## src/rtl/dds_phase_accum_if.sv

```systemverilog
// Control-word handshake bus for the DDS phase accumulator.
// The master presents PhaseInc/FreqMod/PhaseMod with cfg_valid; the slave answers with cfg_ready.
interface dds_phase_accum_if #(
    parameter int ACC_W = 32,
    parameter int OUT_W = 16
);
    logic             cfg_valid;
    logic             cfg_ready;
    logic [ACC_W-1:0] PhaseInc;
    logic [ACC_W-1:0] FreqMod;
    logic [OUT_W-1:0] PhaseMod;

    modport master (
        output cfg_valid,
        output PhaseInc,
        output FreqMod,
        output PhaseMod,
        input  cfg_ready
    );

    modport slave (
        input  cfg_valid,
        input  PhaseInc,
        input  FreqMod,
        input  PhaseMod,
        output cfg_ready
    );
endinterface

```

## src/rtl/dds_phase_accum.sv

```systemverilog
// DDS phase accumulator with shadowed frequency/phase control words.
// New words are applied on the first enabled sample or at accumulator wrap.
module dds_phase_accum #(
    parameter int ACC_W       = 32,
    parameter int OUT_W       = 16,
    parameter int WRAP_UPDATE = 1
) (
    input  logic             clk,
    input  logic             reset_n,
    input  logic             clken,
    input  logic             sync_clr,
    dds_phase_accum_if.slave cfg,
    output logic [OUT_W-1:0] phase_out,
    output logic             phase_valid,
    output logic             wrap_pulse
);

    typedef enum logic [1:0] {
        IDLE = 2'd0,
        RUN  = 2'd1,
        PEND = 2'd2
    } state_t;

    state_t           r_state;
    state_t           w_state_nxt;
    logic             r_from_idle;

    logic [ACC_W-1:0] r_acc;
    logic [ACC_W-1:0] r_sh_inc;
    logic [ACC_W-1:0] r_inc;
    logic [OUT_W-1:0] r_sh_pm;
    logic [OUT_W-1:0] r_pm;

    logic [ACC_W:0]   w_sum;
    logic             w_carry;
    logic             w_capture;
    logic             w_advance;
    logic             w_apply;

    assign w_sum     = {1'b0, r_acc} + {1'b0, r_inc};
    assign w_carry   = w_sum[ACC_W];
    assign w_capture = cfg.cfg_valid && cfg.cfg_ready;

    always_ff @(posedge clk or negedge reset_n) begin
        if (!reset_n) begin
            r_state     <= IDLE;
            r_from_idle <= 1'b0;
        end else begin
            r_state <= w_state_nxt;
            if (w_capture) begin
                r_from_idle <= (r_state == IDLE);
            end
        end
    end

    always_comb begin
        w_state_nxt = r_state;
        case (r_state)
            IDLE,
            RUN:     if (w_capture) w_state_nxt = PEND;
            PEND:    if (w_apply)   w_state_nxt = RUN;
            default: w_state_nxt = IDLE;
        endcase
    end

    // A set pending from IDLE has no running accumulator to wait on, so it
    // applies on the first enabled edge without advancing the phase.
    always_comb begin
        cfg.cfg_ready = 1'b0;
        w_advance     = 1'b0;
        w_apply       = 1'b0;
        case (r_state)
            IDLE: cfg.cfg_ready = 1'b1;
            RUN: begin
                cfg.cfg_ready = 1'b1;
                w_advance     = clken;
            end
            PEND: begin
                if (r_from_idle) begin
                    w_apply = clken;
                end else begin
                    w_advance = clken;
                    w_apply   = clken && ((WRAP_UPDATE != 0) ? w_carry : 1'b1);
                end
            end
            default: cfg.cfg_ready = 1'b0;
        endcase
    end

    always_ff @(posedge clk or negedge reset_n) begin
        if (!reset_n) begin
            r_acc       <= '0;
            r_sh_inc    <= '0;
            r_inc       <= '0;
            r_sh_pm     <= '0;
            r_pm        <= '0;
            phase_out   <= '0;
            phase_valid <= 1'b0;
            wrap_pulse  <= 1'b0;
        end else begin
            if (w_capture) begin
                r_sh_inc <= cfg.PhaseInc + cfg.FreqMod;
                r_sh_pm  <= cfg.PhaseMod;
            end
            if (w_apply) begin
                r_inc <= r_sh_inc;
                r_pm  <= r_sh_pm;
            end
            if (sync_clr) begin
                r_acc <= '0;
            end else if (w_advance) begin
                r_acc <= w_sum[ACC_W-1:0];
            end
            if (w_advance) begin
                phase_out <= r_acc[ACC_W-1 -: OUT_W] + r_pm;
            end
            phase_valid <= w_advance;
            wrap_pulse  <= w_advance && w_carry && !sync_clr;
        end
    end

endmodule

```

## src/flat_wrapper.sv

```systemverilog
// flat-port wrapper written by rule: the top's interface ports become plain ports
module dds_phase_accum_flat 
#(
    parameter int ACC_W       = 32,
    parameter int OUT_W       = 16,
    parameter int WRAP_UPDATE = 1
)
  (clk, reset_n, clken, sync_clr, phase_out, phase_valid, wrap_pulse, cfg_cfg_valid, cfg_PhaseInc, cfg_FreqMod, cfg_PhaseMod, cfg_cfg_ready);
  dds_phase_accum_if #(.ACC_W(ACC_W), .OUT_W(OUT_W)) cfg_i ();
  input  logic clk;
  input  logic reset_n;
  input  logic clken;
  input  logic sync_clr;
  output logic [OUT_W-1:0] phase_out;
  output logic phase_valid;
  output logic wrap_pulse;
  input wire logic [$bits(cfg_i.cfg_valid)-1:0] cfg_cfg_valid;
  input wire logic [$bits(cfg_i.PhaseInc)-1:0] cfg_PhaseInc;
  input wire logic [$bits(cfg_i.FreqMod)-1:0] cfg_FreqMod;
  input wire logic [$bits(cfg_i.PhaseMod)-1:0] cfg_PhaseMod;
  output wire logic [$bits(cfg_i.cfg_ready)-1:0] cfg_cfg_ready;
  assign cfg_i.cfg_valid = cfg_cfg_valid;
  assign cfg_i.PhaseInc = cfg_PhaseInc;
  assign cfg_i.FreqMod = cfg_FreqMod;
  assign cfg_i.PhaseMod = cfg_PhaseMod;
  assign cfg_cfg_ready = cfg_i.cfg_ready;
  dds_phase_accum #(.ACC_W(ACC_W), .OUT_W(OUT_W), .WRAP_UPDATE(WRAP_UPDATE)) u_core (.clk(clk), .reset_n(reset_n), .clken(clken), .sync_clr(sync_clr), .cfg(cfg_i), .phase_out(phase_out), .phase_valid(phase_valid), .wrap_pulse(wrap_pulse));
endmodule
```

## config.mk

```make
export PLATFORM = asap7
export DESIGN_NAME = dds_phase_accum_flat
export DESIGN_NICKNAME = d
export VERILOG_FILES = /design/src/rtl/dds_phase_accum_if.sv /design/src/rtl/dds_phase_accum.sv /design/src/flat_wrapper.sv
export SDC_FILE = /design/constraint.sdc
export NUM_CORES = 1
export LEC_CHECK = 0
export BUFFER_PORTS_ARGS = -buffer_cell BUFx3_ASAP7_75t_R
export CORE_UTILIZATION = 50
export CORNER = BC
export DETAILED_ROUTE_END_ITERATION = 10
export GPL_ROUTABILITY_DRIVEN = 0
export HOLD_SLACK_MARGIN = 12.0
export MAX_ROUTING_LAYER = M5
export PLACE_DENSITY = 0.7
export SLEW_MARGIN = 10
export SYNTH_ARGS = -nofsm -noshare
export SYNTH_HDL_FRONTEND = slang
export SYNTH_SLANG_ARGS = --single-unit
```

## constraint.sdc

```tcl
# times in ps, capacitances in fF
create_clock -name clk -period 978 [get_ports clk]
set_input_delay 195.6 -clock clk [delete_from_list [all_inputs] [get_ports clk]]
set_output_delay 195.6 -clock clk [all_outputs]
set_load 1 [all_outputs]
```

==> run summary, run 1 <==
VDD IR-drop max - 0.00305 V
Final setup violation count - 0
Port bufs - 103
1st-iter DRT viols - 191
Worst Hold Margin - 38.1 ps
Synth Register Bits - 149
Core area - 340 um2
1st-pass router iterations - 4
Final std cells w/o fill - 1576
Final Max Tran Viols - 0
Post-route DRC - 0
Avg Cell Area, Syn - 0.140 um2
RSZ-0062 raised after global routing - no
Worst-Margin Slew - 211 ps
Setup Buffers After CTS - 0
Max Root-Sink Buffers - 2
ANT nets after route - 0
Pwr per Cell Area - 10500 nW/um2
M4 WL - 196 um
CTS tree - done
Clock sink total - 149
Hold buffer count at CTS - 0
FFs w/ async S/R, synth - 100%
Cell Area, Synth - 172 um2
Routed M2 length - 1390 um
CP startpoint kind - register
Routed vias - 11400
Vias per cell - 7.24
Placed cells - 1543
Die footprint - 422 um2
Adder-cell share of the synthesized area - 6.39%
Initial core utilization - 50.6%
CP Data Required Time - 1025 ps
Rows - 68
Fillers - 1822
Final Hold Fails - 0
Die H - 20.6 um
Number of global-route vias before repair - 10500
H-Tree Depth - 4
Layout cell share with drive strength beyond 1 - 44.4%
WL/cell - 1.95 um
Main synth FF type - DFFASRHQNx1
Clk slew on worst S/H paths - 13 ps
Post-Syn Instances - 1228
# resized after CTS - 0
Xor/xnor share of the synthesized area - 12.9%
Clock root buffer - BUFx4
Die width - 20.6 um
Most frequent cells in the layout - DFFASRHQNx1, TIEHIx1, OA21x2, BUFx3, AND2x2
Largest family of logic cells by synthesized area - compound AO/OA/AOI/OAI gates
Count of cell types in the netlist - 43
Crit path capture type - register
Gr usage total - 11.6%
Sequential area share after synthesis - 32.8%
Simple-Gate Fraction of Synth Area - 18.5%
Largest net degree at the start of global routing - 118
Area growth from synthesis to layout - 11.8%
Clk Latency, worst-skew pair - 64 ps
Final HPWL DP - 2360 um
Antenna diodes - 0
Fin crit period - 458 ps
Post-route setup TNS - 0 ps
WL final - 3080 um
First-pass GRT wire length - 5050 um
Data arrival time of the worst path - 505 ps
Leak - 116 nW
Clock Skews - 4.25 ps
Max-Cap Viols - 0
I/O pin cnt - 104
Status - finished clean
Yosys warning count - 1
Worst hold path class - reg -> reg
CTS Buf Count - 17
Worst-path fanout max - 50
Compound-Gate Fraction of Synth Area - 24.3%
M3 Routed Length - 1440 um
Slew headroom - 34.1%
Critical path class - reg -> reg
Grt total ovfl - 0
Layout net count - 1517
Highest clock rate - 2180 MHz
Period utilization - 46.8%
routing by layer:
metal	track usage, %	share of wire (%)
M7	-	0
M6	-	0
M5	1.78	1.7
M4	1.89	6.4
M3	17.0	47
M2	23.2	45
power breakdown:
group          total [mW]  internal (mW)  leakage (nW)  switching, mW
combinational        1.25          0.692          93.6          0.560
sequential          0.547          0.380          17.5          0.167
clock               0.219          0.109          4.52          0.110
path summary, 6_finish.rpt:
check / startpoint / slack, ps / endpoint / depth (start not counted)
min reg2reg: u_core.r_sh_pm[3]$_DFFE_PN0P_ / 38 / u_core.r_pm[3]$_DFFE_PN0P_ / 1
min in group asynchronous: reset_n / 135 / u_core.phase_out[5]$_DFFE_PN0P_ / 1
max reg2reg: u_core.r_inc[0]$_DFFE_PN0P_ / 520 / u_core.r_pm[14]$_DFFE_PN0P_ / 10
max: u_core.r_inc[0]$_DFFE_PN0P_ / 520 / u_core.r_pm[14]$_DFFE_PN0P_ / 10
min: u_core.r_sh_pm[3]$_DFFE_PN0P_ / 38 / u_core.r_pm[3]$_DFFE_PN0P_ / 1
max in group asynchronous: reset_n / 686 / u_core.r_inc[3]$_DFFE_PN0P_ / 3
sequential cells by signal, summed over array words and instances, names as in the netlist:
signal	count
u_core.r_inc	32
u_core.phase_valid	1
u_core.r_pm	16
u_core.r_state	2
u_core.r_acc	32
u_core.r_sh_pm	16
u_core.phase_out	16
u_core.wrap_pulse	1
u_core.r_sh_inc	32
u_core.r_from_idle	1
stage by stage:
step           instance area, um2  util, %  total power [mW]  setup WS, ps
2_1_floorplan                 179        -              1.70           562
3_3_place_gp                  186     54.7              1.79           506
4_1_cts                       192     56.5              2.02           528
6_report                      192     56.6              2.02           520
5_1_grt                       192     56.6              2.09           502
3_5_place_dp                  186     54.7              1.80           508
cells in the mapped netlist, types with 4 or more instances:
master       count  share of area (%)
DFFASRHQNx1    149                 33
OA21x2         117                6.9
AND2x2         100                5.1
XOR2x2          92                8.6
AO21x1          91                4.6
MAJx2           76                5.8
NAND2x1         74                3.8
AOI21x1         72                4.9
BUFx2           63                2.7
INVx1           61                1.6
AND3x1          54                2.7
NOR2x1          42                2.1
XNOR2x2         40                3.7
OR2x2           32                1.6
OAI21x1         27                1.8
OR3x1           25                1.3
AND4x1          13               0.77
OA211x2         13               0.88
AO211x2          8                1.1
OA31x2           8                1.0
OR4x1            8               0.47
AOI211x1         7               0.71
AO221x1          6               0.51
BUFx3            6               0.30
BUFx6f           5               0.42
FAx1             5               0.59
AO31x2           4               0.54
XOR2x1           4               0.41
area by class of cell:
type,count,area (um2),area share [%]
Clock buffer,17,3.37,1.75
Clock inverter,15,2.84,1.48
Inverter,61,2.67,1.39
Multi-Input combinational cell,942,107,55.6
Sequential cell,149,56.5,29.4
Tap cell,136,3.97,2.06
Tie cell,149,6.52,3.39
Timing Repair Buffer,107,9.65,5.02
critical path, cell delays in order (launching register included):
cell         delay [ps]
DFFASRHQNx1          52
OR2x2                21
FAx1                 19
MAJx2                26
AO32x1               32
AO21x2               26
AO21x2               22
AOI21x1              12
OA21x2               67
NOR2x2              113
AOI21x1              24
cells by family (layout without fill, tap and decap cells):
kind of cell    Yosys count  after routing
simple gates            355            355
compound gates          368            368
fa+ha+maj                81             81
flops                   149            149
other cells               1            149
xor+xnor                138            138
buf+inv                 136            200
No activity file was read; power rests on OpenSTA's default activity.
==> run 2, diff against run 1 <==
--- a/config.mk
+++ b/config.mk
@@ -12,7 +12,7 @@
 export GPL_ROUTABILITY_DRIVEN = 0
 export HOLD_SLACK_MARGIN = 12.0
 export MAX_ROUTING_LAYER = M5
-export PLACE_DENSITY = 0.7
+export PLACE_DENSITY = 0.73
 export SLEW_MARGIN = 10
 export SYNTH_ARGS = -nofsm -noshare
 export SYNTH_HDL_FRONTEND = slang
==> constraint.sdc (replaced) <==
# times in ps, capacitances in fF
create_clock -name clk -period 390 [get_ports clk]
set_input_delay 78 -clock clk [delete_from_list [all_inputs] [get_ports clk]]
set_output_delay 78 -clock clk [all_outputs]
set_load 1 [all_outputs]
==> run summary, run 2 (synthesized netlist as in run 1, its figures left out) <==
ANT nets after route - 0 (unchanged)
Routed vias - 11500 (+0.98%)
First-pass GRT wire length - 5240 um (+3.8%)
Area growth from synthesis to layout - 11.8% (about the same)
Port bufs - 103 (unchanged)
Worst path bufs/invs - 2 (+2)
Worst-path cell chain - NOR2x1, FAx1, INVx1, FAx1, INVx1, FAx1, MAJx2, OA221x2, OA31x2, OA211x2, AO221x1, MAJx2, MAJx2, XNOR2x1, OA21x2
Die footprint - 422 um2 (unchanged)
Gr usage total - 12.1% (+0.46 points)
Most frequent cells in the layout - DFFASRHQNx1, TIEHIx1, OA21x2, BUFx3, AND2x2
H-Tree Depth - 4 (unchanged)
Layout cell share with drive strength beyond 1 - 44.9% (+0.42 points)
Die H - 20.6 um (unchanged)
Data arrival time of the worst path - 407 ps (-99 ps)
Leak - 117 nW (+0.83%)
Grt total ovfl - 0 (unchanged)
Hold buffer count at CTS - 0 (unchanged)
Final HPWL DP - 2450 um (+3.6%)
Post-route setup TNS - 0 ps (unchanged)
Crit path capture type - register
Pwr per Cell Area - 26400 nW/um2 (+150%)
Post-route DRC - 0 (unchanged)
Worst-path fanout max - 3 (-94%)
Final Max Tran Viols - 0 (unchanged)
Clk slew on worst S/H paths - 13 ps (about the same)
CP startpoint kind - register
Final std cells w/o fill - 1587 (+0.70%)
Worst hold path class - in -> async
CTS Buf Count - 17 (unchanged)
Slew headroom - 41.4% (+7.2 points)
Rows - 68 (unchanged)
Highest clock rate - 2810 MHz (+29%)
WL final - 3180 um (+3.3%)
Period utilization - 91.3% (+44 points)
Max-Cap Viols - 0 (unchanged)
# resized after CTS - 0 (unchanged)
Core area - 340 um2 (unchanged)
GRT M2 Usage - 23.5% (+0.33 points)
Initial core utilization - 50.6% (unchanged)
Crit-path max cell delay - 49 ps (-64 ps)
Crit-path leading delay family - adder cells
VDD IR-drop max - 0.00922 V (+200%)
Clk Latency, worst-skew pair - 67 ps (+3 ps)
CP Data Required Time - 440 ps (-585 ps)
Vias per cell - 7.26 (+0.28%)
Gr busiest metal - M2
Slowest cell on crit path - DFFASRHQNx1
Critical path class - reg -> reg
Fillers - 1773 (-2.7%)
Number of global-route vias before repair - 10700 (+2.2%)
Final setup violation count - 0 (unchanged)
Clock Skews - 8.08 ps (+3.83 ps)
Placed cells - 1555 (+0.78%)
Layout net count - 1528 (+0.73%)
RSZ-0062 raised after global routing - no
Setup Buffers After CTS - 0 (unchanged)
1st-iter DRT viols - 184 (-3.7%)
I/O pin cnt - 104 (unchanged)
Status - finished clean
CTS tree - done
Clock sink total - 149 (unchanged)
Max Root-Sink Buffers - 2 (unchanged)
Largest net degree at the start of global routing - 53 (-55%)
Fin crit period - 356 ps (-102 ps)
GR Layer Usage M4 - 1.69% (-0.20 points)
1st-pass router iterations - 4 (unchanged)
Worst-Margin Slew - 188 ps (-23.2 ps)
WL/cell - 2.01 um (+2.6%)
Biggest regs - u_core.r_acc (32), u_core.r_inc (32), u_core.r_sh_inc (32)
M3 Use GR - 18.3% (+1.3 points)
Antenna diodes - 0 (unchanged)
Die width - 20.6 um (unchanged)
Final Hold Fails - 0 (unchanged)
Clock root buffer - BUFx4
run 2: cell types whose count changed in the layout (fill, tap and decap cells not counted), moves of 2 or more:
cell	before	now
BUFx3	105	114
INVx3	2	6
BUFx6f	1	4
CKINVDCx6p67	3	1
run 2: layout make-up:
cell class | count | area, um2 | area share, %
clock buffer | 19 | 3.78 | 1.96
clock inverter | 13 | 1.60 | 0.833
inverter | 61 | 2.67 | 1.39
multi-input combinational | 942 | 107 | 55.5
sequential | 149 | 56.5 | 29.3
tap | 136 | 3.97 | 2.06
tie | 149 | 6.52 | 3.39
timing repair buffer | 118 | 10.6 | 5.48
run 2: path summary, 6_finish.rpt:
| check | startpoint | slack [ps] | depth (start not counted) | endpoint |
|---|---|---|---|---|
| min reg2reg | u_core.r_sh_inc[21]$_DFFE_PN0P_ | 37 | 1 | u_core.r_inc[21]$_DFFE_PN0P_ |
| max in group asynchronous | reset_n | 254 | 2 | u_core.r_inc[16]$_DFFE_PN0P_ |
| max | u_core.r_pm[0]$_DFFE_PN0P_ | 34 | 15 | u_core.phase_out[14]$_DFFE_PN0P_ |
| min in group clk | cfg_PhaseMod[4] | 23 | 2 | u_core.r_sh_pm[4]$_DFFE_PN0P_ |
| max reg2reg | u_core.r_pm[0]$_DFFE_PN0P_ | 34 | 15 | u_core.phase_out[14]$_DFFE_PN0P_ |
| min | reset_n | 12 | 1 | u_core.phase_out[8]$_DFFE_PN0P_ |
run 2: power by group:
group          internal, mW  total [mW]  leakage [nW]  switching, mW
Clock                 0.294       0.545          4.48          0.252
Sequential            0.953        1.36          17.5          0.409
Combinational          1.74        3.18          94.6           1.44
run 2: per-layer routing:
metal,wire length [um],part of all wire [%]
M5,60,1.9
M3,1550,49
M2,1370,43
M4,205,6.4
M7,0,0
M6,0,0
run 2: metrics by stage:
| stage | hold slack (ps) | utilization [%] | instance area, um2 | power [mW] | setup WS, ps |
|---|---|---|---|---|---|
| floorplan | 37.9 | - | 179 | 4.25 | 33.5 |
| detailed placement | 40.3 | 55.0 | 187 | 4.54 | 37.6 |
| finish | 12.1 | 56.6 | 192 | 5.09 | 33.9 |
| global placement | 39.7 | 55.0 | 187 | 4.51 | 42.2 |
| global route | 14.9 | 56.6 | 192 | 5.26 | 20.7 |
| CTS | 20.7 | 56.6 | 192 | 5.09 | 33.8 |
==> run 3, diff against run 2 <==
--- a/config.mk
+++ b/config.mk
@@ -10,6 +10,7 @@
 export CORNER = BC
 export DETAILED_ROUTE_END_ITERATION = 10
 export GPL_ROUTABILITY_DRIVEN = 0
+export GPL_TIMING_DRIVEN = 0
 export HOLD_SLACK_MARGIN = 12.0
 export MAX_ROUTING_LAYER = M5
 export PLACE_DENSITY = 0.73
==> run summary, run 3 (synthesized netlist as in run 1, its figures left out) <==
Clock root buffer - BUFx4
Area of the multi-input gates - 107 um2 (about the same)
Max Root-Sink Buffers - 2 (unchanged)
Highest clock rate - 2640 MHz (-5.8%)
Area growth from synthesis to layout - 15.2%
M4 WL - 222 um (+8.3%)
Final setup violation count - 0 (unchanged)
Final HPWL DP - 2620 um (+7.1%)
Sequential Area - 56.5 um2 (unchanged)
Die footprint - 422 um2 (unchanged)
Most frequent cells in the layout - DFFASRHQNx1, TIEHIx1, OA21x2, BUFx3, AND2x2
Reg power frac - 23.2% (-3.6 points)
WL/cell - 1.99 um (-0.89%)
Status - finished clean
1st-iter DRT viols - 270 (+47%)
Die width - 20.6 um (unchanged)
Placed cell areas - 192 um2 (+2.6%)
Total net switching power - 2.13 mW (+1.8%)
Rows - 68 (unchanged)
P_int - 3.08 mW (+2.9%)
Slew headroom - 62.7% (+21 points)
# resized after CTS - 0 (unchanged)
Die H - 20.6 um (unchanged)
Setup Buffers After CTS - 0 (unchanged)
1st-pass router iterations - 4 (unchanged)
Port bufs - 100 (-2.9%)
Layout Utilization - 58.3% (+1.7 points)
Worst-Margin Slew - 119 ps (-68.2 ps)
Layout cell share with drive strength beyond 1 - 47.0% (+2.1 points)
Hold buffer count at CTS - 0 (unchanged)
Final Max Tran Viols - 0 (unchanged)
Grt total ovfl - 0 (unchanged)
RSZ-0062 raised after global routing - no
Leak - 121 nW (+4.2%)
WL final - 3270 um (+2.9%)
Switching share of power - 41.0% (-0.25 points)
VDD IR-drop max - 0.00674 V (-27%)
Worst-path fanout max - 8 (+5)
Post-place setup slack - 13.9 ps (-23.7 ps)
Total power - 5.21 mW (+2.4%)
CTS Buf Count - 17 (unchanged)
Max-Cap Viols - 0 (unchanged)
CTS tree - done
Biggest regs - u_core.r_acc (32), u_core.r_inc (32), u_core.r_sh_inc (32)
Crit path capture type - register
Clock Skews - 5.15 ps (-2.93 ps)
Final Hold Fails - 0 (unchanged)
Post-route setup TNS - 0 ps (unchanged)
Post-route setup slack - 11.9 ps (-22.0 ps)
Routed M2 length - 1360 um (-0.44%)
Largest net degree at the start of global routing - 72 (+36%)
Gr usage total - 12.4% (+0.26 points)
Layout net count - 1588 (+3.9%)
Placed cells - 1614 (+3.8%)
Critical path class - reg -> reg
Period utilization - 97.0% (+5.6 points)
Initial core utilization - 50.6% (unchanged)
Clk Latency, worst-skew pair - 65 ps (-3 ps)
Layout Cell Area excl Fill - 198 um2 (+3.0%)
Fillers - 1841 (+3.8%)
Pwr per Cell Area - 26300 nW/um2 (-0.57%)
Number of global-route vias before repair - 10900 (+1.5%)
Vias per cell - 7.18 (-1.1%)
CP Data Required Time - 439 ps (about the same)
Reg2reg path depth - 16 (+1)
Data arrival time of the worst path - 427 ps (+21 ps)
Core area - 340 um2 (unchanged)
CP startpoint kind - register
Final std cells w/o fill - 1647 (+3.8%)
Share of total power in the clock network - 10.8% (about the same)
ANT nets after route - 0 (unchanged)
Clock sink total - 149 (unchanged)
Antenna diodes - 0 (unchanged)
Worst hold path class - in -> async
Clk slew on worst S/H paths - 15 ps (about the same)
First-pass GRT wire length - 5340 um (+1.9%)
I/O pin cnt - 104 (unchanged)
Post-route DRC - 0 (unchanged)
H-Tree Depth - 4 (unchanged)
Combinational power share - 66.0% (+3.5 points)
Fin crit period - 378 ps (+22.0 ps)
M3 Routed Length - 1650 um (+6.1%)
Worst Hold Margin - 19.5 ps (+7.38 ps)
Routed vias - 11800 (+2.7%)
-- run 3: cell count changes in the layout (fill, tap and decap cells not counted) --
cell and change:
BUFx2 +63, BUFx3 -8, INVx3 -4, BUFx16f +2, CKINVDCx5p33 +2, BUFx12f +1
BUFx4 +1, BUFx6f +1, CKINVDCx6p67 +1, INVx4 +1, NAND2x1 +1, NAND2x2 -1
-- run 3: worst max-delay path, cell delays in order (launching register included) --
cell	delay, ps
DFFASRHQNx1	39
BUFx2	26
NOR2x1	15
FAx1	18
INVx1	12
FAx1	23
INVx1	14
FAx1	26
MAJx2	26
OA221x2	19
OA31x2	25
OA211x2	20
AO221x1	27
MAJx2	20
MAJx2	19
XNOR2x1	16
OA21x2	16
-- run 3: layout make-up --
cell class,count,area share (%)
clock inverters,13,1.21
well taps,136,2.00
clock buffers,19,1.90
flip-flops and latches,149,28.5
tie cells,149,3.29
repair buffers,103,4.79
multi-input cells,942,53.9
inverters,61,1.35
plain buffers,75,3.08
-- run 3: worst paths after layout --
check	startpoint	endpoint	slack (ps)
min in group clk	cfg_PhaseMod[8]	u_core.r_sh_pm[8]$_DFFE_PN0P_	22
max	u_core.r_acc[16]$_DFFE_PN0P_	u_core.phase_out[14]$_DFFE_PN0P_	12
max in group asynchronous	reset_n	u_core.r_sh_inc[16]$_DFFE_PN0P_	260
min	reset_n	u_core.phase_out[6]$_DFFE_PN0P_	19
max reg2reg	u_core.r_acc[16]$_DFFE_PN0P_	u_core.phase_out[14]$_DFFE_PN0P_	12
min reg2reg	u_core.r_sh_inc[16]$_DFFE_PN0P_	u_core.r_inc[16]$_DFFE_PN0P_	39
-- run 3: power by group through the flow --
| stage | logic [mW] | clock network, mW | registers, mW |
|---|---|---|---|
| 2_1_floorplan | 3.08 | 0 | 1.18 |
| 3_3_place_gp | 3.39 | 0 | 1.22 |
| 3_5_place_dp | 3.42 | 0 | 1.22 |
| 4_1_cts | 3.43 | 0.566 | 1.21 |
| 5_1_grt | 3.57 | 0.584 | 1.23 |
| 6_report | 3.44 | 0.563 | 1.21 |
-- run 3: routing by layer --
layer  track usage, %  part of all wire, %  vias to the layer above
M6                  -                    0                        0
M7                  -                    0                        -
M5               1.53                  1.4                        0
M2               23.7                   42                     6645
M3               19.4                   50                      544
M1                  -                    -                     4577
M4               1.57                  6.8                       56
